This run uses the IHP SG13G2 PDK with a modified .lib file. The gates' delay, capacitance and power values were changed, so the results differ from those of the original IHP SG13G2. The other PDK files (.lef, .gds, wire RC) are unchanged.

`config.mk`:
```
export PLATFORM = ihp-sg13g2
export DESIGN_NAME = event_packetizer
export DESIGN_NICKNAME = d
export VERILOG_FILES = /design/src/rtl/evt_pkg.sv /design/src/rtl/evt_fifo.sv /design/src/rtl/event_packetizer.sv
export SDC_FILE = /design/constraint.sdc
export NUM_CORES = 1
export LEC_CHECK = 0
export ABC_CLOCK_PERIOD_IN_PS = 2200
export BUFFER_PORTS_ARGS = -buffer_cell sg13g2_buf_4
export CAP_MARGIN = 20
export CORE_MARGIN = 25
export CORE_UTILIZATION = 60
export DETAILED_ROUTE_END_ITERATION = 6
export LIB_FILES = /design/modified/sg13g2_stdcell_typ_1p20V_25C.lib
export PLACE_DENSITY = 0.83
export RECOVER_POWER = 50
export SYNTH_ARGS = -nofsm -noshare
export SYNTH_HDL_FRONTEND = slang
export SYNTH_HIERARCHICAL = 1
export SYNTH_SLANG_ARGS = --single-unit
```
`constraint.sdc`:
```
create_clock -name clk -period 2.2 [get_ports clk]
set_input_delay 0.44 -clock clk [delete_from_list [all_inputs] [get_ports clk]]
set_output_delay 0.44 -clock clk [all_outputs]
set_load 0.01 [all_outputs]
```
`src/rtl/evt_pkg.sv`:
```
// -----------------------------------------------------------------------------
// evt_pkg
// Shared constants, the AER event word layout and small encode helpers for
// the event packetizer slice.
//   GRID_DIM  : pixels per side of the full array (16)
//   GRP_DIM   : groups per side of the array (4)
//   GRP_CNT   : number of groups (16)
//   EVT_TS_W  : timestamp width of the reference event word (32)
//   evt_word_t: {polarity, y[3:0], x[3:0], ts}
// -----------------------------------------------------------------------------
package evt_pkg;

    localparam int GRID_DIM = 16;
    localparam int GRP_DIM  = 4;
    localparam int GRP_CNT  = 16;
    localparam int EVT_TS_W = 32;

    typedef struct packed {
        logic                polarity;
        logic [3:0]          y;
        logic [3:0]          x;
        logic [EVT_TS_W-1:0] ts;
    } evt_word_t;

    // Index of the lowest set bit; 0 when no bit is set.
    function automatic logic [3:0] onehot16_to_idx(input logic [GRP_CNT-1:0] vec);
        logic [3:0] idx;
        idx = 4'd0;
        // Scan downwards so the lowest set bit is the last one written.
        for (int i = GRP_CNT - 1; i >= 0; i--) begin
            if (vec[i]) begin
                idx = 4'(i);
            end else begin
                idx = idx;
            end
        end
        return idx;
    endfunction

    // True when more than one bit of the vector is set.
    function automatic logic multi_hot16(input logic [GRP_CNT-1:0] vec);
        return (vec & (vec - 16'd1)) != 16'd0;
    endfunction

endpackage

```
`src/rtl/evt_fifo.sv`:
```
// -----------------------------------------------------------------------------
// evt_fifo
// Synchronous show-ahead FIFO: the head entry is always visible on rd_data.
// A push into a full FIFO is accepted only when a pop happens in the same
// cycle. A pop on an empty FIFO is ignored.
// Ports:
//   clk, rst_n : clock (rising edge), asynchronous active-low reset
//   push       : write wr_data at the end of this cycle
//   wr_data    : word to write
//   pop        : retire the head entry at the end of this cycle
//   rd_data    : current head entry (valid when !empty)
//   full/empty : occupancy flags
//   level      : current number of stored entries
// -----------------------------------------------------------------------------
module evt_fifo #(
    parameter  int WIDTH = 41,
    parameter  int DEPTH = 8,
    localparam int AW    = $clog2(DEPTH)
) (
    input  logic             clk,
    input  logic             rst_n,
    input  logic             push,
    input  logic [WIDTH-1:0] wr_data,
    input  logic             pop,
    output logic [WIDTH-1:0] rd_data,
    output logic             full,
    output logic             empty,
    output logic [AW:0]      level
);

    // Pointers carry one extra wrap bit above the index bits.
    logic [AW:0]      wr_ptr_r;
    logic [AW:0]      rd_ptr_r;
    logic [WIDTH-1:0] mem_r [DEPTH];
    logic             push_ok_s;
    logic             pop_ok_s;

    // Occupancy flags, accepted-operation qualifiers and head read-out.
    always_comb begin
        empty     = (wr_ptr_r == rd_ptr_r);
        full      = (wr_ptr_r[AW-1:0] == rd_ptr_r[AW-1:0]) && (wr_ptr_r[AW] != rd_ptr_r[AW]);
        level     = wr_ptr_r - rd_ptr_r;
        pop_ok_s  = pop && !empty;
        push_ok_s = push && (!full || pop_ok_s);
        rd_data   = mem_r[rd_ptr_r[AW-1:0]];
    end

    // Pointer update.
    always_ff @(posedge clk or negedge rst_n) begin
        if (!rst_n) begin
            wr_ptr_r <= '0;
            rd_ptr_r <= '0;
        end else begin
            if (push_ok_s) begin
                wr_ptr_r <= wr_ptr_r + (AW+1)'(1);
            end
            if (pop_ok_s) begin
                rd_ptr_r <= rd_ptr_r + (AW+1)'(1);
            end
        end
    end

    // Storage; cleared on reset so no stale word is ever presented.
    always_ff @(posedge clk or negedge rst_n) begin
        if (!rst_n) begin
            for (int i = 0; i < DEPTH; i++) begin
                mem_r[i] <= '0;
            end
        end else if (push_ok_s) begin
            mem_r[wr_ptr_r[AW-1:0]] <= wr_data;
        end
    end

endmodule

```
`src/rtl/event_packetizer.sv`:
```
// -----------------------------------------------------------------------------
// event_packetizer
// Turns each new pixel grant from the 16-group hierarchy into one AER event
// word {polarity, y, x, timestamp}, queues it in a show-ahead FIFO and drains
// it over a valid/ready stream.
// Build option: define EVT_DROP_CNT_EN to build the saturating drop counter;
// otherwise drop_cnt is tied to zero.
// Ports:
//   clk, rst_n      : clock (rising edge), asynchronous active-low reset
//   gnt_o           : group grant, one-hot, [grp_row][grp_col]
//   in_gnt_o        : pixel grant inside the granted group
//   in_x_add/in_y_add : pixel column/row inside the group
//   timestamp_in, polarity_in : attributes of the granted pixel
//   evt_valid/evt_ready/evt_data : output event stream (FIFO head)
//   fifo_level      : FIFO occupancy
//   overflow        : sticky, event dropped on a full FIFO
//   grant_err       : sticky, more than one group granted in a cycle
//   clr_flags       : synchronous clear of overflow, grant_err, drop_cnt
//   drop_cnt        : dropped-event count (zero when the counter is not built)
// -----------------------------------------------------------------------------
module event_packetizer
    import evt_pkg::*;
#(
    parameter  int TS_W       = 32,
    parameter  int FIFO_DEPTH = 8,
    localparam int DATA_W     = TS_W + 9,
    localparam int LVL_W      = $clog2(FIFO_DEPTH) + 1
) (
    input  logic              clk,
    input  logic              rst_n,
    input  logic [3:0][3:0]   gnt_o,
    input  logic [3:0][3:0]   in_gnt_o,
    input  logic [1:0]        in_x_add,
    input  logic [1:0]        in_y_add,
    input  logic [TS_W-1:0]   timestamp_in,
    input  logic              polarity_in,
    output logic              evt_valid,
    input  logic              evt_ready,
    output logic [DATA_W-1:0] evt_data,
    output logic [LVL_W-1:0]  fifo_level,
    output logic              overflow,
    output logic              grant_err,
    input  logic              clr_flags,
    output logic [15:0]       drop_cnt
);

    logic [GRP_CNT-1:0] gnt_flat_s;
    logic               hit_s;
    logic [3:0]         gidx_s;
    logic [3:0]         x_s;
    logic [3:0]         y_s;
    logic [11:0]        tag_s;
    logic               new_evt_s;
    logic               multi_s;
    logic [DATA_W-1:0]  word_s;
    logic               pop_s;
    logic               drop_s;
    logic               fifo_full_s;
    logic               fifo_empty_s;

    logic               prev_hit_r;
    logic [11:0]        prev_tag_r;
    logic               overflow_r;
    logic               grant_err_r;

    // Address formation, new-event detection and drop decision.
    always_comb begin
        gnt_flat_s = gnt_o;
        hit_s      = (|gnt_flat_s) && (|in_gnt_o);
        gidx_s     = onehot16_to_idx(gnt_flat_s);
        x_s        = {gidx_s[1:0], in_x_add};
        y_s        = {gidx_s[3:2], in_y_add};
        tag_s      = {gidx_s, x_s, y_s};
        // A held grant matches the stored tag and so produces a single event.
        new_evt_s  = hit_s && (!prev_hit_r || (tag_s != prev_tag_r));
        multi_s    = multi_hot16(gnt_flat_s);
        word_s     = {polarity_in, y_s, x_s, timestamp_in};
        evt_valid  = !fifo_empty_s;
        pop_s      = evt_valid && evt_ready;
        // A simultaneous pop frees the slot, so only an unpopped full FIFO drops.
        drop_s     = new_evt_s && fifo_full_s && !pop_s;
        overflow   = overflow_r;
        grant_err  = grant_err_r;
    end

    // Previous-cycle grant state for edge detection.
    always_ff @(posedge clk or negedge rst_n) begin
        if (!rst_n) begin
            prev_hit_r <= 1'b0;
            prev_tag_r <= 12'd0;
        end else begin
            prev_hit_r <= hit_s;
            prev_tag_r <= tag_s;
        end
    end

    // Sticky status flags; a set condition overrides a same-cycle clear.
    always_ff @(posedge clk or negedge rst_n) begin
        if (!rst_n) begin
            overflow_r  <= 1'b0;
            grant_err_r <= 1'b0;
        end else begin
            overflow_r  <= drop_s  ? 1'b1 : (clr_flags ? 1'b0 : overflow_r);
            grant_err_r <= multi_s ? 1'b1 : (clr_flags ? 1'b0 : grant_err_r);
        end
    end

`ifdef EVT_DROP_CNT_EN
    logic [15:0] drop_cnt_r;

    // Saturating drop counter; a drop in a clearing cycle restarts it at one.
    always_ff @(posedge clk or negedge rst_n) begin
        if (!rst_n) begin
            drop_cnt_r <= 16'd0;
        end else if (drop_s) begin
            drop_cnt_r <= clr_flags ? 16'd1 :
                          ((drop_cnt_r == 16'hFFFF) ? drop_cnt_r : drop_cnt_r + 16'd1);
        end else if (clr_flags) begin
            drop_cnt_r <= 16'd0;
        end
    end

    assign drop_cnt = drop_cnt_r;
`else
    assign drop_cnt = 16'h0;
`endif

    evt_fifo #(
        .WIDTH (DATA_W),
        .DEPTH (FIFO_DEPTH)
    ) u_fifo (
        .clk     (clk),
        .rst_n   (rst_n),
        .push    (new_evt_s),
        .wr_data (word_s),
        .pop     (pop_s),
        .rd_data (evt_data),
        .full    (fifo_full_s),
        .empty   (fifo_empty_s),
        .level   (fifo_level)
    );

endmodule

```
`ihp-sg13g2_excerpts/config.mk`:
```
# Some lines of ihp-sg13g2/config.mk
# A value set with ?= is a default, which the design's own settings replace.
export DONT_USE_CELLS += \
sg13g2_lgcp_1 \
sg13g2_sighold \
sg13g2_slgcp_1 \
sg13g2_dfrbp_2
export MIN_ROUTING_LAYER    ?= Metal2
export MAX_ROUTING_LAYER    ?= Metal5
```
`ihp-sg13g2_excerpts/tech.lef`:
```
# Some lines of ihp-sg13g2/lef/sg13g2_tech.lef
LAYER Metal1
  TYPE ROUTING ;
  DIRECTION HORIZONTAL ;
  PITCH 0.42 ;
  WIDTH 0.16 ;
END Metal1
LAYER Metal2
  TYPE ROUTING ;
  DIRECTION VERTICAL ;
  PITCH 0.48 ;
  WIDTH 0.20 ;
END Metal2
LAYER Metal3
  TYPE ROUTING ;
  DIRECTION HORIZONTAL ;
  PITCH 0.42 ;
  WIDTH 0.20 ;
END Metal3
LAYER Metal4
  TYPE ROUTING ;
  DIRECTION VERTICAL ;
  PITCH 0.48 ;
  WIDTH 0.20 ;
END Metal4
LAYER Metal5
  TYPE ROUTING ;
  DIRECTION HORIZONTAL ;
  PITCH 0.42 ;
  WIDTH 0.20 ;
END Metal5
# Some lines of ihp-sg13g2/lef/sg13g2_stdcell.lef
SITE CoreSite
  CLASS CORE ;
  SIZE 0.48 BY 3.78 ;
END CoreSite
```
`ihp-sg13g2_excerpts/setRC.tcl`:
```
# Some lines of ihp-sg13g2/setRC.tcl
# kohm/um and pF/um, for estimates until the routed wires are extracted.
set_layer_rc -layer Metal2 -resistance 2.53519E-03 -capacitance 1.69121E-04
set_layer_rc -layer Metal3 -resistance 1.54329E-03 -capacitance 1.82832E-04
set_layer_rc -layer Metal4 -resistance 6.31424E-04 -capacitance 1.66454E-04
set_layer_rc -layer Metal5 -resistance 6.84051E-04 -capacitance 8.57431E-05
set_wire_rc -signal -resistance 2.07259E-03 -capacitance 1.73072E-04
set_wire_rc -clock -resistance 2.48603E-03 -capacitance 1.44812E-04
```
`ihp-sg13g2_excerpts/modified/cells.lib`:
```
/* modified .lib: these are not the original PDK's values */
/* An excerpt, not the whole library; the values are the modified ones that the flow read. Cells:
   for some kinds of gate, the type with the most total area after synthesis of run 1. Some cells of
   the worst setup path after synthesis of run 1 are included. Some of that path's arcs have their
   delay table, with only the index points near the path's slews and loads. Of an arc's conditions,
   only those that set its delay on the path are kept. The other tables are samples, cut to their
   first index points. Other cells, attributes and tables are omitted. */
/* /design/modified/sg13g2_stdcell_typ_1p20V_25C.lib (modified) */
library (sg13g2_stdcell_typ_1p20V_25C) {
  delay_model : table_lookup;
  capacitive_load_unit (1,pf);
  leakage_power_unit : "1pW";
  time_unit : "1ns";
  voltage_unit : "1V";
  nom_voltage : 1.2;
  power_lut_template (POWER_7x7ds1) {
    variable_1 : input_transition_time;
    variable_2 : total_output_net_capacitance;
  }
  lu_table_template (TIMING_DELAY_7x7ds1) {
    variable_1 : input_net_transition;
    variable_2 : total_output_net_capacitance;
  }
  power_lut_template (passive_POWER_7x1ds1) {
    variable_1 : input_transition_time;
  }
  cell (sg13g2_a21oi_1) {
    area : 9.072;
    cell_leakage_power : 259.863;
    pin (Y) {
      direction : "output";
      function : "!((A1*A2)+B1)";
      max_capacitance : 0.3;
      timing () {
        related_pin : "A1";
        timing_sense : negative_unate;
        timing_type : combinational;
        cell_rise (TIMING_DELAY_7x7ds1) {
          index_1 ("0.0186, 0.0966, 0.174");
          index_2 ("0.001, 0.0234, 0.039");
          values ( \
            "0.0394046, 0.150111, 0.225738", \
            "0.0610242, 0.177376, 0.25336", \
            "0.0728587, 0.2003, 0.27725" \
          );
        }
      }
    }
    pin (A1) {
      direction : "input";
      capacitance : 0.00259197;
    }
    pin (A2) {
      direction : "input";
      capacitance : 0.00262256;
    }
    pin (B1) {
      direction : "input";
      capacitance : 0.00247533;
    }
  }
  cell (sg13g2_and2_1) {
    area : 9.072;
    cell_leakage_power : 295.862;
    pin (X) {
      direction : "output";
      function : "(A*B)";
      max_capacitance : 0.3;
      timing () {
        related_pin : "B";
        timing_sense : positive_unate;
        timing_type : combinational;
        cell_fall (TIMING_DELAY_7x7ds1) {
          index_1 ("0.0186, 0.0966, 0.174");
          index_2 ("0.001, 0.0234");
          values ( \
            "0.0546859, 0.104989", \
            "0.0866557, 0.137965", \
            "0.107567, 0.160076" \
          );
        }
      }
    }
    pin (A) {
      direction : "input";
      capacitance : 0.0022883;
    }
    pin (B) {
      direction : "input";
      capacitance : 0.00228251;
    }
  }
  cell (sg13g2_buf_2) {
    area : 9.072;
    pin (X) {
      direction : "output";
      function : "A";
      max_capacitance : 0.6;
      timing () {
        related_pin : "A";
        timing_sense : positive_unate;
        timing_type : combinational;
        cell_fall (TIMING_DELAY_7x7ds1) {
          index_1 ("0.0186, 0.0966");
          index_2 ("0.001, 0.0468");
          values ( \
            "0.0848563, 0.17037", \
            "0.135287, 0.222607" \
          );
        }
      }
    }
    pin (A) {
      direction : "input";
      capacitance : 0.0017549;
    }
  }
  cell (sg13g2_buf_8) {
    area : 23.5872;
    cell_leakage_power : 1551.63;
    pin (X) {
      direction : "output";
      function : "A";
      max_capacitance : 2.4;
      internal_power () {
        related_pin : "A";
        rise_power (POWER_7x7ds1) {
          index_1 ("0.0186, 0.0966");
          index_2 ("0.001, 0.1872, 0.312");
          values ( \
            "0.0214055, 0.0238536, 0.0239774", \
            "0.0209838, 0.0226778, 0.0232636" \
          );
        }
      }
    }
    pin (A) {
      direction : "input";
      capacitance : 0.00573907;
    }
  }
  cell (sg13g2_dfrbpq_1) {
    area : 48.9888;
    cell_leakage_power : 612.619;
    pin (Q) {
      direction : "output";
      function : "IQ";
      max_capacitance : 0.3;
      timing () {
        related_pin : "CLK";
        timing_sense : non_unate;
        timing_type : rising_edge;
        cell_rise (TIMING_DELAY_7x7ds1) {
          index_1 ("0.0186, 0.0966");
          index_2 ("0.001, 0.0234, 0.039");
          values ( \
            "0.200079, 0.283592, 0.339036", \
            "0.24817, 0.332419, 0.388012" \
          );
        }
      }
    }
    pin (CLK) {
      direction : "input";
      capacitance : 0.00274198;
      internal_power () {
        rise_power (passive_POWER_7x1ds1) {
          index_1 ("0.0186, 0.0966");
          values ( \
            "0.00740136, 0.00714254" \
          );
        }
      }
    }
    pin (D) {
      direction : "input";
      capacitance : 0.00140542;
    }
    pin (RESET_B) {
      direction : "input";
      capacitance : 0.00503579;
    }
    ff (IQ,IQN) {
      clear : "RESET_B'";
      clocked_on : "CLK";
      next_state : "D";
    }
  }
  cell (sg13g2_inv_1) {
    area : 5.4432;
    cell_leakage_power : 153.098;
    pin (Y) {
      direction : "output";
      function : "!(A)";
      max_capacitance : 0.3;
      timing () {
        related_pin : "A";
        timing_sense : negative_unate;
        timing_type : combinational;
        cell_fall (TIMING_DELAY_7x7ds1) {
          index_1 ("0.0966, 0.174");
          index_2 ("0.001, 0.0234");
          values ( \
            "0.0436526, 0.129635", \
            "0.0554475, 0.167085" \
          );
        }
      }
    }
    pin (A) {
      direction : "input";
      capacitance : 0.00217926;
    }
  }
  cell (sg13g2_mux2_1) {
    area : 18.144;
    cell_leakage_power : 305.46;
    pin (X) {
      direction : "output";
      function : "(!S*A0)+(S*A1)";
      max_capacitance : 0.3;
      timing () {
        related_pin : "S";
        timing_sense : negative_unate;
        timing_type : combinational;
        when : "(A0 * !A1)";
        cell_rise (TIMING_DELAY_7x7ds1) {
          index_1 ("0.0186, 0.0966");
          index_2 ("0.001, 0.0234");
          values ( \
            "0.0866715, 0.138603", \
            "0.111647, 0.163657" \
          );
        }
      }
      internal_power () {
        related_pin : "S";
        rise_power (POWER_7x7ds1) {
          index_1 ("0.0186, 0.0966");
          index_2 ("0.001, 0.0234");
          values ( \
            "0.010166, 0.0105923", \
            "0.0100637, 0.0104683" \
          );
        }
      }
    }
    pin (A0) {
      direction : "input";
      capacitance : 0.00197419;
    }
    pin (A1) {
      direction : "input";
      capacitance : 0.00204807;
    }
    pin (S) {
      direction : "input";
      capacitance : 0.00358572;
    }
  }
  cell (sg13g2_nand2b_2) {
    area : 14.5152;
    pin (Y) {
      direction : "output";
      function : "!(!A_N*B)";
      max_capacitance : 0.6;
      timing () {
        related_pin : "A_N";
        timing_sense : positive_unate;
        timing_type : combinational;
        cell_fall (TIMING_DELAY_7x7ds1) {
          index_1 ("0.0186, 0.0966");
          index_2 ("0.001, 0.0468");
          values ( \
            "0.0850557, 0.190115", \
            "0.123611, 0.228897" \
          );
        }
      }
    }
    pin (A_N) {
      direction : "input";
      capacitance : 0.00175974;
    }
    pin (B) {
      direction : "input";
      capacitance : 0.00449253;
    }
  }
  cell (sg13g2_nand4_1) {
    area : 10.8864;
    cell_leakage_power : 206.952;
    pin (Y) {
      direction : "output";
      function : "!(A*B*C*D)";
      max_capacitance : 0.3;
    }
    pin (A) {
      direction : "input";
      capacitance : 0.00229682;
    }
    pin (B) {
      direction : "input";
      capacitance : 0.00240827;
    }
    pin (C) {
      direction : "input";
      capacitance : 0.00242326;
    }
    pin (D) {
      direction : "input";
      capacitance : 0.00239947;
    }
  }
  cell (sg13g2_nor2_1) {
    area : 7.2576;
    cell_leakage_power : 113.605;
    pin (Y) {
      direction : "output";
      function : "!(A+B)";
      max_capacitance : 0.3;
    }
    pin (A) {
      direction : "input";
      capacitance : 0.00276702;
    }
    pin (B) {
      direction : "input";
      capacitance : 0.00265634;
    }
  }
  cell (sg13g2_nor4_1) {
    area : 10.8864;
    pin (Y) {
      direction : "output";
      function : "!(A+B+C+D)";
      max_capacitance : 0.3;
      timing () {
        related_pin : "D";
        timing_sense : negative_unate;
        timing_type : combinational;
        cell_fall (TIMING_DELAY_7x7ds1) {
          index_1 ("0.0186, 0.0966");
          index_2 ("0.001, 0.0234, 0.039");
          values ( \
            "0.0259623, 0.0782687, 0.113608", \
            "0.0521657, 0.126004, 0.164127" \
          );
        }
      }
    }
    pin (A) {
      direction : "input";
      capacitance : 0.00271794;
    }
    pin (B) {
      direction : "input";
      capacitance : 0.00273273;
    }
    pin (C) {
      direction : "input";
      capacitance : 0.00270482;
    }
    pin (D) {
      direction : "input";
      capacitance : 0.00257766;
    }
  }
  cell (sg13g2_o21ai_1) {
    area : 9.072;
    cell_leakage_power : 276.075;
    pin (Y) {
      direction : "output";
      function : "!((A1+A2)*B1)";
      max_capacitance : 0.3;
      timing () {
        related_pin : "A2";
        timing_sense : negative_unate;
        timing_type : combinational;
        cell_rise (TIMING_DELAY_7x7ds1) {
          index_1 ("0.0186, 0.0966");
          index_2 ("0.001, 0.0234");
          values ( \
            "0.0801228, 0.296419", \
            "0.120419, 0.345229" \
          );
        }
      }
    }
    pin (A1) {
      direction : "input";
      capacitance : 0.00276467;
    }
    pin (A2) {
      direction : "input";
      capacitance : 0.00273929;
    }
    pin (B1) {
      direction : "input";
      capacitance : 0.0026319;
    }
  }
  cell (sg13g2_or4_1) {
    area : 14.5152;
    cell_leakage_power : 232.084;
    pin (X) {
      direction : "output";
      function : "(A+B+C+D)";
      max_capacitance : 0.3;
      timing () {
        related_pin : "B";
        timing_sense : positive_unate;
        timing_type : combinational;
        cell_fall (TIMING_DELAY_7x7ds1) {
          index_1 ("0.0186, 0.0966");
          index_2 ("0.001, 0.0234");
          values ( \
            "0.159566, 0.236067", \
            "0.182909, 0.259548" \
          );
        }
      }
    }
    pin (A) {
      direction : "input";
      capacitance : 0.0024067;
    }
    pin (B) {
      direction : "input";
      capacitance : 0.00232235;
    }
    pin (C) {
      direction : "input";
      capacitance : 0.00229188;
    }
    pin (D) {
      direction : "input";
      capacitance : 0.00221553;
    }
  }
  cell (sg13g2_tielo) {
    area : 7.2576;
    cell_leakage_power : 116.853;
    pin (L_LO) {
      direction : "output";
      function : "0";
    }
  }
  cell (sg13g2_xor2_1) {
    area : 14.5152;
    cell_leakage_power : 234.718;
    pin (X) {
      direction : "output";
      function : "(A^B)";
      max_capacitance : 0.3;
      timing () {
        related_pin : "A";
        timing_sense : non_unate;
        timing_type : combinational;
        cell_rise (TIMING_DELAY_7x7ds1) {
          index_1 ("0.0186, 0.0966");
          index_2 ("0.001, 0.0234, 0.039");
          values ( \
            "0.0651861, 0.21164, 0.311947", \
            "0.096947, 0.248381, 0.349014" \
          );
        }
      }
    }
    pin (A) {
      direction : "input";
      capacitance : 0.00436641;
    }
    pin (B) {
      direction : "input";
      capacitance : 0.00390306;
    }
  }
}
```
Results with the modified .lib:
# --- After elaboration in Yosys (flattened, before gate mapping) ---
# Cells that the tools add are included.
totals:
  ff_bits: 351
  word_cells: 73
  input_bits: 73
  out_inout_bits: 64
classes:
  n_mux: 25
  addsub: 4
  bitwise: 3
  eq_ne: 4
  magnitude_cmp: 3
  reduce_logical: 20
op_table:
  columns: ["op", "n"]
  rows:
  - ["$bwmux 328", 1]
  - ["$bmux 41 s3", 1]
  - ["$demux 41 s3", 1]
  - ["$mux 41", 3]
  - ["$mux 4", 16]
  - ["$reduce_or 16->1", 2]
  - ["$and 16x16->16", 1]
  - ["$reduce_bool 16->1", 1]
  - ["$sub 16x1->16 const B", 1]
  - ["$ne 12x12->1", 1]
  - ["$logic_and 1x1->1", 9]
  - ["$add 4x1->4 const B", 2]
  - ["$ge 4x4->1 const B", 2]
  - ["$not 3->4", 2]
  - ["$eq 4x4->1", 1]
  - ["$logic_not 1->1", 4]
  - ["$lt 4x1->1 const B", 1]
  - ["$reduce_bool 2->1", 2]
  - ["$sub 4x4->4", 1]
  - ["$eq 3x3->1", 1]
  - ["$mux 1", 3]
  - ["$logic_or 1x1->1", 2]
  - ["$ne 1x1->1", 1]

# --- Longest topological paths before layout ---
# Gate-level depths: netlist of run 1.
depth:
  word_depth: 22
  depth_mapped: 14
  depth_no_buf: 10

# --- Modules after synthesis ---
# The synthesis of run 1 kept the hierarchy.
modules_own_cells:
  columns: ["module", "area_per_inst_um2", "instances", "seq_area_each_um2", "cells_each"]
  rows:
  - ["evt_fifo", 28616.7, 1, 16460.2, 952]
  - ["event_packetizer", 1872.3, 1, 538.9, 143]

# --- Worst setup path after synthesis of run 1 ---
# No wires, ideal clock.
synth_timing:
  path_type: "input port to flip-flop"
  startpoint: "input port gnt_o[2] (netlist name)"
  endpoint: "register u_fifo/mem_r[325] (netlist name)"
  required_ns: 2.051
  path_slack_ns: 0.182
  path_buffers: 4
  arrival_ns: 1.869
  cell_stages: 14
  setup_time_ns: 0.149
  path_cell_list: "buf_8 -> or4_1 -> nand2b_2 -> or4_1 -> o21ai_1 -> inv_1 -> and2_1 -> buf_4 -> inv_1 -> nor4_1 -> and2_1 -> buf_2 -> buf_8 -> mux2_1"
synth_between:
  elab_cells_between_ends: 10
  classes_between: "eq/ne (1); mux (4); reduce/logical (5)"
synth_lines:
  columns: ["item", "line_no", "source"]
  rows:
  - ["from (decl)", "event_packetizer.sv:31", "input logic [3:0][3:0] gnt_o,"]
  - ["$reduce_or 16->1", "event_packetizer.sv:69", "hit_s = (|gnt_flat_s) && (|in_gnt_o);"]
  - ["$logic_and 1x1->1", "event_packetizer.sv:69", null]
  - ["via hit_s", "event_packetizer.sv:48", "logic hit_s;"]
  - ["$logic_and 1x1->1", "event_packetizer.sv:75", "new_evt_s = hit_s && (!prev_hit_r || (tag_s != prev_tag_r));"]
  - ["via new_evt_s", "event_packetizer.sv:53", "logic new_evt_s;"]
  - ["$logic_and 1x1->1", "evt_fifo.sv:44", "push_ok_s = push && (!full || pop_ok_s);"]
  - ["to (signal, indexed assignment)", "evt_fifo.sv:70", "mem_r[wr_ptr_r[AW-1:0]] <= wr_data;"]
  - ["to (decl)", "evt_fifo.sv:34", "logic [WIDTH-1:0] mem_r [DEPTH];"]
# The timed path passes the listed nets, and every way through them passes these cells.
# A chain may end at the register's enable or synchronous reset.

# --- Final worst setup path of run 1 ---
layout_timing:
  startpoint: "register u_fifo.rd_ptr_r[0]"
  endpoint: "register u_fifo/mem_r[121] (netlist name)"
layout_between:
  elab_chain_len: 6
  elab_cells_between_ends: 9
  classes_between: "eq/ne (2); reduce/logical (7)"
layout_lines:
  columns: ["item", "line_no", "source"]
  rows:
  - ["from (decl)", "evt_fifo.sv:33", "logic [AW:0] rd_ptr_r;"]
  - ["from (signal assigned)", "evt_fifo.sv:58", "rd_ptr_r <= rd_ptr_r + (AW+1)'(1);"]
  - ["$eq 4x4->1", "evt_fifo.sv:40", "empty = (wr_ptr_r == rd_ptr_r);"]
  - ["via fifo_empty_s", "event_packetizer.sv:59", "logic fifo_empty_s;"]
  - ["$logic_not 1->1", "event_packetizer.sv:78", "evt_valid = !fifo_empty_s;"]
  - ["$logic_and 1x1->1", "event_packetizer.sv:79", "pop_s = evt_valid && evt_ready;"]
  - ["via pop_s", "event_packetizer.sv:56", "logic pop_s;"]
  - ["$logic_and 1x1->1", "evt_fifo.sv:43", "pop_ok_s = pop && !empty;"]
  - ["$logic_or 1x1->1", "evt_fifo.sv:44", null]
  - ["$logic_and 1x1->1", "evt_fifo.sv:44", null]
# The timed path passes the listed nets, and every way through them passes these cells.

# --- Cells and area after synthesis of run 1, for the excerpt's cell types ---
synth_cells_by_type:
  columns: ["lib_cell", "n", "area_um2"]
  rows:
  - ["dfrbpq_1", 347, 16999.1]
  - ["mux2_1", 370, 6713.3]
  - ["buf_8", 34, 802.0]
  - ["xor2_1", 11, 159.7]
  - ["nor2_1", 17, 123.4]
  - ["nor4_1", 10, 108.9]
  - ["o21ai_1", 12, 108.9]
  - ["a21oi_1", 10, 90.7]
  - ["inv_1", 16, 87.1]
  - ["nand4_1", 7, 76.2]
  - ["or4_1", 5, 72.6]
  - ["buf_2", 7, 63.5]
  - ["and2_1", 6, 54.4]
  - ["nand2b_2", 1, 14.5]
  - ["tielo", 1, 7.3]
  - ["other types (22)", 241, 5007.6]
  - ["all cells", 1095, 30489.1]

# --- Cell delays on the worst setup path before layout of run 1 ---
# No wires, ideal clock.
synth_launch:
  path_type: "input port to flip-flop"
  input_arrival_ns: 0.4400
synth_arcs:
  columns: ["lib_cell", "arc", "edge_in_out", "in_slew_ns", "load_cap_pF", "arc_delay_ns"]
  rows:
  - ["buf_8", "A to X", "fall to fall", 0.0000, 0.0180, 0.0836]
  - ["or4_1", "B to X", "fall to fall", 0.0302, 0.0096, 0.1924]
  - ["nand2b_2", "A_N to Y", "fall to fall", 0.0556, 0.0126, 0.1299]
  - ["or4_1", "D to X", "fall to fall", 0.0710, 0.0052, 0.1534]
  - ["o21ai_1", "A2 to Y", "fall to rise", 0.0431, 0.0050, 0.1315]
  - ["inv_1", "A to Y", "rise to fall", 0.1211, 0.0037, 0.0587]
  - ["and2_1", "A to X", "fall to fall", 0.0402, 0.0024, 0.0615]
  - ["buf_4", "A to X", "fall to fall", 0.0192, 0.0163, 0.1019]
  - ["inv_1", "A to Y", "fall to rise", 0.0383, 0.0054, 0.0430]
  - ["nor4_1", "D to Y", "rise to fall", 0.0371, 0.0022, 0.0353]
  - ["and2_1", "B to X", "fall to fall", 0.0560, 0.0017, 0.0717]
  - ["buf_2", "A to X", "fall to fall", 0.0164, 0.0261, 0.1304]
  - ["buf_8", "A to X", "fall to fall", 0.0723, 0.0355, 0.1403]
  - ["mux2_1", "S to X", "fall to rise", 0.0423, 0.0014, 0.0952]
synth_capture:
  arrival_ns: 1.8689
  required_ns: 2.0510
  path_slack_ns: 0.1821

Results with the modified .lib:
==> results of run 1 <==
[worst paths after layout]
kind / startpoint / end / slack, ns / cells after the start
min in group asynchronous: rst_n / u_fifo/mem_r[205] / 0.77 / 2
hold reg to reg: u_fifo/mem_r[301] / u_fifo/mem_r[301] / 0.34 / 1
max in group asynchronous: rst_n / u_fifo/mem_r[222] / 0.55 / 4
setup / recovery: u_fifo/rd_ptr_r[0] / u_fifo/mem_r[121] / 0.13 / 9
hold / removal: in_y_add[1] / prev_tag_r[1] / 0.22 / 1
setup reg to reg: u_fifo/rd_ptr_r[0] / u_fifo/mem_r[121] / 0.13 / 9
[where the power goes]
group          internal, mW  total, mW  switching, mW
logic                  6.06       9.28           3.22
clock network          2.01       3.61           1.60
registers              8.51       9.43          0.918
[per-stage QoR]
step | TNS (ns) | std cells | hold slack (ns) | area [um2]
finish | 0 | 1418 | 0.217 | 34900
global route | -0.0399 | 1418 | 0.178 | 34900
detailed placement | -50.67 | 1353 | 0.333 | 32300
global placement | -32.28 | 1353 | 0.330 | 32300
CTS | -0.389 | 1414 | 0.145 | 34800
floorplan | 0 | 1110 | 0.321 | 30600
[layout by cell type, fill, tap and decap left out, types with 2 or more instances in the layout]
cell type	n
sg13g2_nor4_2	4
sg13g2_buf_4	127
sg13g2_buf_2	54
sg13g2_inv_1	16
sg13g2_nand4_1	7
sg13g2_a21o_1	3
sg13g2_nand3_1	3
sg13g2_xor2_1	11
sg13g2_nor2b_1	8
sg13g2_nand2_1	5
sg13g2_a22oi_1	3
sg13g2_or2_2	2
sg13g2_xnor2_1	7
sg13g2_a21oi_1	10
sg13g2_mux2_1	370
sg13g2_nor2_1	17
sg13g2_and2_1	6
sg13g2_nor4_1	10
sg13g2_buf_8	14
sg13g2_a221oi_1	6
sg13g2_mux4_1	82
sg13g2_buf_1	199
sg13g2_o21ai_1	12
sg13g2_nand3b_1	4
sg13g2_nor3_1	5
sg13g2_or2_1	3
sg13g2_buf_16	48
sg13g2_dfrbpq_1	346
sg13g2_tielo	16
sg13g2_nand2b_1	7
sg13g2_or4_1	5
[cell type report]
cell class                 instances  area [um2]
clock buffer                      57        2390
clock inverter                     1        18.1
fill                            1930       15200
inverter                          16        87.1
multi-input combinational        596       11400
sequential                       347       17000
tie                               16         116
timing repair buffer             385        3900
[metal layers]
| metal | track usage (%) | vias to the layer above |
|---|---|---|
| Metal4 | 0.118 | 2 |
| Metal2 | 22.9 | 4731 |
| Metal5 | 0 | - |
| Metal1 | - | 4983 |
| Metal3 | 14.4 | 99 |
[logic make-up after synthesis]
logic type	after synthesis
compound gates	34
xor+xnor	18
buf+inv	151
flops	347
mux	453
other cells	1
simple gates	91
[registers in the layout, indices dropped and copies added, names as in the netlist]
| register | cells |
|---|---|
| u_fifo/mem_r | 328 |
| u_fifo/rd_ptr_r | 4 |
| prev_tag_r | 8 |
| overflow | 1 |
| u_fifo/wr_ptr_r | 4 |
| grant_err | 1 |
| prev_hit_r | 1 |
[critical path, cell delays in order (launching register included)]
cell and delay, ns:
sg13g2_dfrbpq_2 0.32, sg13g2_xor2_1 0.16, sg13g2_nor4_2 0.17, sg13g2_nor2b_1 0.11, sg13g2_nand2b_1 0.11, sg13g2_nor4_2 0.24
sg13g2_nand3b_1 0.15, sg13g2_buf_1 0.22, sg13g2_buf_1 0.26, sg13g2_mux2_1 0.16
[timing repair]
item / CTS / global route
gates resized for setup: 32 / 26
setup buffers: 3 / 4
pin swaps: 0 / 1
setup endpoints to repair: 46 / 111
hold buffers: 0 / 0
==> results.md, run 1 <==
- The flow ran to the end, and the final reports show no timing, DRC or antenna violations.
- The maximum frequency from static timing analysis is 0.484 GHz.
- The number of antenna cells inserted is 0.
- The post-detailed-placement half-perimeter wirelength is 39.6 mm.
- The routed design uses 725 um of Metal4 wire.
- The worst hold-check path type is in -> reg.
- After detailed routing, the number of remaining DRC violations is 0.
- The initial utilization of the core area, before any placement, comes to 60.9%.
- The peak ir drop on the vdd network is 0.00676 V.
- Global routing used 9.14% of the available tracks.
- The total area inside the core boundary comes to 0.0501 mm2.
- The top cell type's share of synthesized area is 55.8%.
- Port buffering added 120 buffers.
- For this run, the post-layout net count is 1,488.
- The final-report setup violation count is 0.
- The layout cell share with drive strength beyond 1 is 18.0%.
- Yosys attributes the largest share of cell area to sg13g2_dfrbpq_1 (56%), sg13g2_mux2_1 (22%), sg13g2_mux4_1 (10%), sg13g2_buf_8 (2.6%), sg13g2_buf_1 (1.8%).
- After synthesis, the netlist uses 37 different library cells.
- The number of global-route vias before repair is 11,100.
- The routed wirelength normalized by instance count is 37.9 um.
- The area fraction in compound gates after synthesis is 1.17%.
- The highest metal layer carrying signal wires in the routed design is Metal5.
- The power consumption is 22.3 mW.
- In the synthesized netlist, the cells that appear most often are sg13g2_mux2_1 (370), sg13g2_dfrbpq_1 (347), sg13g2_mux4_1 (82).
- The post-synthesis share of cell area spent on xor and xnor gates is 0.857%.
- TritonCTS built the clock tree.
- The number of antenna violations at the first check in global routing came to 0.
- The count of mapped cells out of synthesis is 1,095.
- Dividing the detail-routed via count by the number of cells gives 6.92.
- The post-synthesis area per instance is 27.8 um2.
- The post-synthesis cell area is 0.0305 mm2.
- Counting every sink on the clock net gives 347.
- The proportion of synthesized chip area in sequential cells is 55.8%.
- The overall routed net length is 53.7 mm.
- The number of max-fanout violations in the final report is 0.
- In the synthesized netlist the dominant register cell turns out to be sg13g2_dfrbpq_1.
- The leakage power is 2360 nW.
- The number of warnings printed during yosys synthesis is 4.
- Headroom to the max-slew limit came out at 86.7%.
- Multiplexer cells account for 32.3% of the synthesized area.
- The overall die width is 275 um.
- By instance count, the leading cell after synthesis is sg13g2_mux2_1.
- The largest area contributor in the synthesized netlist is sg13g2_dfrbpq_1.
- The clock reaches the later pin of the worst-skew pair after 0.42 ns.
- In this run, synthesis produced a sequential element count of 347.
- The nature of the critical path endpoint is a flip-flop.
- Of the total synthesized cell area, the portion taken by AND, OR, NAND and NOR gates is 3.08%.
- Along the worst path, the maximum fanout reaches 7.
- For this design the ratio of total power to cell area is 639 mW/mm2.
- The startpoint kind of the worst setup timing path is a flip-flop.
- The ratio of final minimum period to clock period is 94.0%.
- The final critical-path setup slack is 0.133 ns.
- The number of design-rule violations left by the first detailed-router iteration is 460.
- The required time reported for the critical path endpoint is 2.46 ns.
- The transition at the pin with the smallest max-transition slack is 0.334 ns.
- The root cell of the clock tree is sg13g2_buf_8.
- Entering global routing, the biggest net connects 9 pins.
- The number of buffers created by CTS is 53.
- The worst clock skew is 0.0137 ns.
- Counting along the longest clock path gives a buffer depth of 3.
- The routed design uses 23.5 mm of Metal3 wire.
- The floorplan step defined a die boundary enclosing 0.0759 mm2.
- Timing analysis after detailed placement gives a worst setup slack of -0.275 ns.
- The count of final hold-check violations is 0.
- The number of rows in the core area is 59.
- The reported max-cap violation count is 0.
- The height of the chip is 275 um.
- The CTS H-tree depth is 3.
- The global-route congestion overflow total is 0.
- The I/O pin total is 137.
- The clock period minus final worst setup slack is 2.07 ns.
- The well tap count is 0.
- By area, the combinational part of the netlist is dominated by multiplexers.
- The critical path is of the reg -> reg type.
- For this block, wires on Metal2 add up to 29.5 mm.
- The final count of pins violating max slew is 0.
- The arrival time at the worst endpoint is 2.33 ns.
- The congestion estimate from routability-driven global placement came to 0.553.
- For this run, the detailed router's first-pass iteration total came to 4.
- The share of the core filled with cells is 69.7%.
- The area growth from synthesis to layout is 14.5%.
- The detail route stage leaves a number of antenna-violating nets equal to 0.
- The clock-pin slew on the worst setup and hold paths is 0.04 ns.
- The total number of vias is 9,815.
- The first global-routing pass estimated 82.8 mm of wire.
Note: power is estimated with default switching activity, not from simulation.
==> run 2, diff against run 1 <==
==> constraint.sdc (replaced) <==
create_clock -name clk -period 2.2 [get_ports clk]
set_input_delay 0 -clock clk [delete_from_list [all_inputs] [get_ports clk]]
set_output_delay 0 -clock clk [all_outputs]
set_load 0.01 [all_outputs]
Results with the modified .lib:
==> run 2 against run 1 <==
Via count fell by 0.24%. First-iteration DRC count fell by 3.0%. Clock power barely moved. Die area did not move. Register-to-register slack improved by 0.02 ns. Critical path type is now in -> reg. Largest cell class unchanged. Highest routed layer is now Metal4.
==> results.md, run 2 (synthesis results as in run 1) <==
- The flow ran to the end, and the final reports show no timing, DRC or antenna violations.
- Cell internal power was estimated by the tool at 16.5 mW.
- The delay contributed by the slowest stage of the critical path is 0.50 ns.
- Counting flops per register, the top entry is u_fifo/mem_r.
- The flip-flop count of the largest register, all copies and words added is 328.
- Clock latency on the worst-skew pair, taken at its later pin, is 0.42 ns.
- The count of final hold-check violations was 0.
- The number of max-fanout violations in the final report is 0.
- Traced cell by cell, the critical path runs through dlygate4sd3_1, buf_4, or4_1, nand2b_2, or4_1, o21ai_1, inv_1, and2_1, nand4_1, buf_2, buf_1, buf_1, mux2_1.
- The full die area is 0.0759 mm2.
- The overall routed net length is 52.6 mm.
- The depth of the most critical reg-to-reg path is 9.
- The first-pass detailed-route iteration total is 4.
- The switching component of the power is 5.66 mW.
- Clock-pin slew was measured on the worst setup and hold paths at 0.04 ns.
- The floorplan step set the die width to 275 um.
- The worst setup path is captured at a flip-flop.
- In this run, placement finished with an instance count of 1,277.
- The clock period minus final worst setup slack is 2.08 ns.
- Setup repair after global routing could not meet its margin everywhere.
- The startpoint kind of the worst setup timing path is an input port.
- The first-pass GRT wire length is 80.7 mm.
- The HPWL after detailed placement is 38.5 mm.
- The largest registers in the layout are u_fifo/mem_r: 328 flops, prev_tag_r: 8 flops.
- The final-report setup violation count is 0.
- The layout cell share with drive strength beyond 1 is 16.7%.
- The total number of clock tree sinks is 347.
- The ratio of final minimum period to clock period is 94.4%.
- In this run the number of cells on the critical path is 13.
- Across the run, the number of max-cap violations was 0.
- The initial core utilization is 60.9%.
- The most common library cell in the layout ignoring fill and taps is sg13g2_mux2_1.
- The number of buffers and inverters on the critical path is 6.
- The well tap count is 0.
- Derived from the worst setup path, the maximum achievable clock frequency is 0.482 GHz.
- During I/O placement, the number of pins put on the boundary was 137.
- The congestion estimate from routability-driven global placement came to 0.552.
- Along the worst path, the maximum fanout reaches 7.
- Dividing total power by cell area gives a power density of 631 mW/mm2.
- The number of standard cells in the layout, taps in and fillers out is 1,395.
- The share of power burned in registers is 42.5%.
- The root cell of the clock tree is sg13g2_buf_8.
- IR analysis of the VDD net gives a maximum drop of 0.0111 V.
- In this run, the clock network consumes 16.3% of the power.
- The combinational group share of total power is 41.2%.
- Net switching is 25.5% of the power.
- During placement, the flow inserted port buffers numbering 120.
- The library cells used most frequently in the layout, excluding fill and tap cells, are sg13g2_mux2_1 (370), sg13g2_dfrbpq_1 (347), sg13g2_buf_1 (142).
- The number of stages on the worst hold path is 5.
- The number of design-rule violations left by the first detailed-router iteration is 446.
- The global-route congestion overflow total is 0.
- The worst clock skew is 0.0116 ns.
- On the critical path the largest part of the delay comes from buffers and inverters.
- The maximum number of pins on one net before global-route repair is 9.
- The final count of pins violating max slew is 0.
- After detailed routing, the number of vias per cell comes to 7.02.
- The classification of the worst setup path is in -> reg.
- The relative slew slack is 84.1%.
- The remaining design rule violation count is 0.
- The number of antenna cells inserted is 0.
- The number of antenna violations at the first check in global routing is 0.
- STA puts the critical path data arrival time at 2.34 ns.
- The TritonCTS clock tree is built.
- Compared with the post-synthesis result, the final layout area differs by 15.2%.
- The number of rows in the core area is 59.
- The completed layout was analyzed and its total power is 22.2 mW.
- The detail route stage leaves a number of antenna-violating nets equal to 0.
- The library cell contributing the largest single delay on the critical path is sg13g2_dlygate4sd3_1.
- In this run the static leakage power is 2350 nW.
- The worst hold-check path type is in -> reg.
- The final-stage net count is 1,465.
- The routed layout has 9,791 vias.
- Dividing the detail-routed wire length by the instance count gives 37.7 um.
- The longest clock path from root to sink contains 3 buffers.
- The H-tree was split into 3 levels.
- In this run the vertical extent of the chip is 275 um.
- For the worst setup path, the data required time is 2.46 ns.
- The transition at the pin with the smallest max-transition slack is 0.400 ns.
- In this run, CTS created clock tree buffers numbering 53.
- The number of global-route vias before repair came to 11,000.
- For this run, the total global-route usage over all layers was measured as 8.91%.
- After floorplanning, the core was sized to cover 0.0501 mm2.
-- run 2: cell count changes in the layout (fill, tap and decap cells not counted), sizes merged --
cell and change:
buf -78, dlygate4sd3 +54, dlygate4sd2 +1
-- run 2: worst reg2reg max path, stage delays in order, from the launching register on --
cell	delay [ns]
sg13g2_dfrbpq_1	0.33
sg13g2_xor2_1	0.15
sg13g2_nor4_1	0.19
sg13g2_nor2b_1	0.09
sg13g2_nand2b_1	0.11
sg13g2_nor4_2	0.25
sg13g2_or3_2	0.24
sg13g2_buf_2	0.19
sg13g2_buf_4	0.21
sg13g2_mux2_1	0.14
-- run 2: final cells by class --
cell class	count	area, um2
multi-input cells	596	11400
clock buffers	57	2390
flip-flops and latches	347	17000
inverters	16	87.1
tie cells	16	116
clock inverters	1	18.1
repair buffers	362	4090
fillers	1934	15000
-- run 2: power groups by stage --
stage	Combinational [mW]	Clock, mW	Sequential, mW
after floorplan	7.22	0	9.02
after global routing	9.79	3.83	9.64
final	9.14	3.61	9.42
after global placement	9.00	0	9.38
after CTS	9.23	3.62	9.43
after detailed placement	9.13	0	9.47
-- run 2: metrics by stage --
stage | worst slack (ns) | hold WS, ns | util, % | TNS [ns] | instance area [um2]
floorplan | 0.294 | 0.0413 | - | 0 | 30600
global placement | -0.00626 | 0.138 | 63.3 | -0.0162 | 31700
detailed placement | -0.107 | 0.140 | 63.3 | -1.47 | 31700
CTS | 0.0112 | 0.0344 | 70.0 | 0 | 35100
global route | -0.0246 | 0.0483 | 70.1 | -0.0510 | 35100
finish | 0.124 | 0.0759 | 70.1 | 0 | 35100
-- run 2: path summary, 6_finish.rpt --
| kind | start | to | slack, ns |
|---|---|---|---|
| setup / recovery | gnt_o[3] | u_fifo/mem_r[62] | 0.12 |
| hold / removal | evt_ready | u_fifo/rd_ptr_r[0] | 0.08 |
| setup reg to reg | u_fifo/rd_ptr_r[1] | u_fifo/mem_r[192] | 0.15 |
| hold reg to reg | u_fifo/mem_r[303] | u_fifo/mem_r[303] | 0.34 |
| max in group asynchronous | rst_n | u_fifo/mem_r[262] | 0.45 |
| min in group asynchronous | rst_n | u_fifo/mem_r[162] | 0.69 |
-- run 2: timing repair --
item | 4_1_cts | 5_1_grt
setup buffers | 3 | 3
pin swaps | 1 | 2
endpoints found under the setup margin | 33 | 153
gates resized for setup | 12 | 30
cloned | 0 | 0
hold buffers | 54 | 0
endpoints found under the hold margin | 292 | 0
-- run 2: metal layers --
layer | track usage, % | vias to the layer above | routed length [um]
Metal1 | - | 4935 | -
Metal2 | 21.8 | 4707 | 27700
Metal3 | 14.5 | 149 | 24000
Metal4 | 0.0900 | 0 | 877
Metal5 | 0 | - | 0
==> run 3, diff against run 2 <==
--- a/config.mk
+++ b/config.mk
@@ -9,11 +9,11 @@
 export BUFFER_PORTS_ARGS = -buffer_cell sg13g2_buf_4
 export CAP_MARGIN = 20
 export CORE_MARGIN = 25
-export CORE_UTILIZATION = 60
+export CORE_UTILIZATION = 43
 export DETAILED_ROUTE_END_ITERATION = 6
 export LIB_FILES = /design/modified/sg13g2_stdcell_typ_1p20V_25C.lib
-export PLACE_DENSITY = 0.83
 export RECOVER_POWER = 50
+export SETUP_SLACK_MARGIN = 0.02
 export SYNTH_ARGS = -nofsm -noshare
 export SYNTH_HDL_FRONTEND = slang
 export SYNTH_HIERARCHICAL = 1
Results with the modified .lib:
==> run 3 against run 2 <==
Sequential power is 0.7% lower. Global-route usage fell by 1.8 points. Die area increased by 32%. Utilization down 20 points.
==> results.md, run 3 (synthesis results as in run 1) <==
- The relative slew slack is 81.6%.
- STA classifies the critical path endpoint as a flip-flop.
- The number of clock buffers added by TritonCTS is 53.
- The final count of pins violating max slew is 0.
- The global-route usage over all layers is 7.16%.
- Leaving out fill and tap cells, the most frequent cell in the layout is sg13g2_mux2_1.
- The port buffer count is 120.
- Prior to clock tree synthesis, the placed netlist has a worst setup slack of 0.0163 ns.
- For this design the top-level I/O count stands at 137.
- The design received a total of 0 well taps at floorplan.
- The cell count after placement is 1,278.
- The switching component of the power is 5.65 mW.
- Clock-pin slew was measured on the worst setup and hold paths at 0.04 ns.
- The die covers 0.100 mm2.
- Of the cells placed in the final design, the portion with a size suffix greater than 1 is 17.0%.
- The final-report setup violation count is 0.
- The net switching fraction of the power is 25.5%.
- The routed wirelength normalized by instance count is 39.1 um.
- The min-delay analysis places its worst path in the category in -> reg.
- The congestion estimate from routability-driven global placement came to 0.534.
- The first-pass detailed-route iteration total is 4.
- Per report_power, the combinational group accounts for 41.4% of the total.
- After layout, the design draws a total of 22.2 mW.
- The total number of vias is 9,639.
- The register with the most flip-flops in the layout has 328 of them.
- Once the floorplan was initialized, standard cells occupied 43.4% of the core.
- The clock network is responsible for 16.5% of the overall power.
- For the final database, setup skew stands at 0.0170 ns.
- The layout overhead on the synthesized area is 15.2%.
- The overall routed net length is 54.5 mm.
- Once detail routing completed, the nets flagged for antenna violations numbered 0.
- The total area inside the core boundary comes to 0.0702 mm2.
- Setup slack closes at 0.139 ns.
- The required time reported for the critical path endpoint is 2.47 ns.
- The top register by number of flip-flops is u_fifo/mem_r.
- After the last flow step, the layout net total stands at 1,462.
- The number of global-route vias before repair was 11,000.
- The first routing iteration left 391 violations.
- Leaving out fill and tap cells, the most frequent cells in the layout are sg13g2_mux2_1 (370), sg13g2_dfrbpq_1 (345), sg13g2_buf_1 (142).
- The post-detailed-placement half-perimeter wirelength is 39.9 mm.
- Entering global routing, the biggest net connects 9 pins.
- Along the worst path, the maximum fanout reaches 7.
- The flow ran to the end, and the final reports show no timing, DRC or antenna violations.
- Internal power comes to 16.5 mW.
- The number of max-fanout violations in the final report is 0.
- The TritonCTS clock tree is built.
- The height of the chip is 316 um.
- The startpoint kind of the worst setup timing path is an input port.
- The count of final hold-check violations was 0.
- The number of antenna cells inserted is 0.
- The clock period minus final worst setup slack is 2.06 ns.
- The worst setup path is of the in -> reg kind.
- Counting along the longest clock path gives a buffer depth of 3.
- Once layout is complete, the cells apart from fillers number 1,392.
- Setup repair after global routing could not meet its margin everywhere.
- The analysis attributes to cell leakage a power of 4840 nW.
- For this run, design rule violations remaining after detail routing come to 0.
- Cells fill 50.0% of the core in the end.
- The die is 316 um wide.
- The number of antenna violations at the first check in global routing is 0.
- In the final timing run, aggregate negative setup slack is 0 ns.
- The first global-routing pass estimated 83.2 mm of wire.
- The tool flagged a number of max-cap violations equal to 0.
- For the pin with the worst max-slew slack, the measured transition is 0.462 ns.
- Power spread over the standard cell area amounts to 632 mW/mm2.
- The root cell of the clock tree is sg13g2_buf_8.
- The peak ir drop on the vdd network is 0.00548 V.
- Based on the critical path, the design can be clocked at up to 0.485 GHz.
- The later pin in the worst-skew pair is clocked with a latency of 0.43 ns.
- The CTS H-tree depth is 3.
- The largest registers in the layout are u_fifo/mem_r: 328 flops, prev_tag_r: 8 flops.
- The arrival time at the worst endpoint is 2.34 ns.
- Of the available clock period, the critical path in the final layout requires 93.7%.
- The initialized floorplan defines 70 standard-cell rows.
- The total number of clock tree sinks is 347.
- After global routing the overflow that remains totals 0.
- The share of power burned in registers is 42.1%.
- Dividing the detail-routed via count by the number of cells gives 6.92.
run 3: cell count changes in the layout (fill, tap and decap cells not counted):
| cell | delta |
|---|---|
| sg13g2_buf_4 | +5 |
| sg13g2_dlygate4sd3_1 | -5 |
| sg13g2_nor4_1 | -1 |
| sg13g2_dfrbpq_1 | -2 |
| sg13g2_buf_2 | -7 |
| sg13g2_buf_8 | +3 |
| sg13g2_dfrbpq_2 | +2 |
| sg13g2_dlygate4sd2_1 | +1 |
| sg13g2_nor4_2 | +1 |
run 3: critical path: stages:
cell and delay [ns]:
sg13g2_dlygate4sd3_1 0.51, sg13g2_buf_1 0.16, sg13g2_xor2_1 0.13, sg13g2_nor3_1 0.12, sg13g2_nand4_1 0.17, sg13g2_a221oi_1 0.12, sg13g2_nand4_1 0.19, sg13g2_and2_1 0.17
sg13g2_inv_1 0.07, sg13g2_nor3_1 0.06, sg13g2_nand3b_1 0.10, sg13g2_buf_1 0.20, sg13g2_buf_4 0.21, sg13g2_mux2_1 0.13
run 3: layout make-up:
| type | instances | area, um2 |
|---|---|---|
| Sequential cell | 347 | 17000 |
| Clock inverter | 1 | 18.1 |
| Timing Repair Buffer | 359 | 4100 |
| Fill cell | 3627 | 35100 |
| Inverter | 16 | 87.1 |
| Clock buffer | 57 | 2390 |
| Multi-Input combinational cell | 596 | 11400 |
| Tie cell | 16 | 116 |
run 3: routing by layer:
metal	vias up	wire length, um	global-route usage [%]
Metal2	4626	27900	16.7
Metal1	4932	-	-
Metal4	6	459	0
Metal5	-	46	0
Metal3	75	26100	12.3
run 3: worst paths after layout:
kind                                    from                  to  slack [ns]  cells past startpoint
max                              in_y_add[0]    u_fifo/mem_r[92]        0.14                     14
min                                evt_ready  u_fifo/rd_ptr_r[1]        0.07                      5
max reg2reg                    prev_tag_r[4]    u_fifo/mem_r[92]        0.18                     12
min reg2reg                u_fifo/mem_r[274]   u_fifo/mem_r[274]        0.34                      1
max in group asynchronous              rst_n   u_fifo/mem_r[118]        0.95                      4
min in group asynchronous              rst_n    u_fifo/mem_r[99]        0.35                      2
run 3: what timing repair did:
action | in CTS | in global routing
cloned | 0 | 0
setup buffers | 0 | 7
pin swaps | 0 | 6
endpoints found under the setup margin | 20 | 164
resized for setup | 20 | 40
endpoints found under the hold margin | 298 | 0
hold buffers | 49 | 0
run 3: stage by stage:
step	area, um2	hold WS (ns)
4_1_cts	35000	0.0495
2_1_floorplan	30600	0.0413
3_5_place_dp	31700	0.148
6_report	35100	0.0744
5_1_grt	35100	0.0801
3_3_place_gp	31700	0.149
run 3: power groups by stage:
stage,combinational [mW],clock (mW),sequential [mW]
floorplan,7.22,0,9.02
global placement,9.23,0,9.40
detailed placement,9.27,0,9.43
CTS,9.36,3.68,9.38
global route,9.98,3.91,9.60
finish,9.19,3.66,9.35
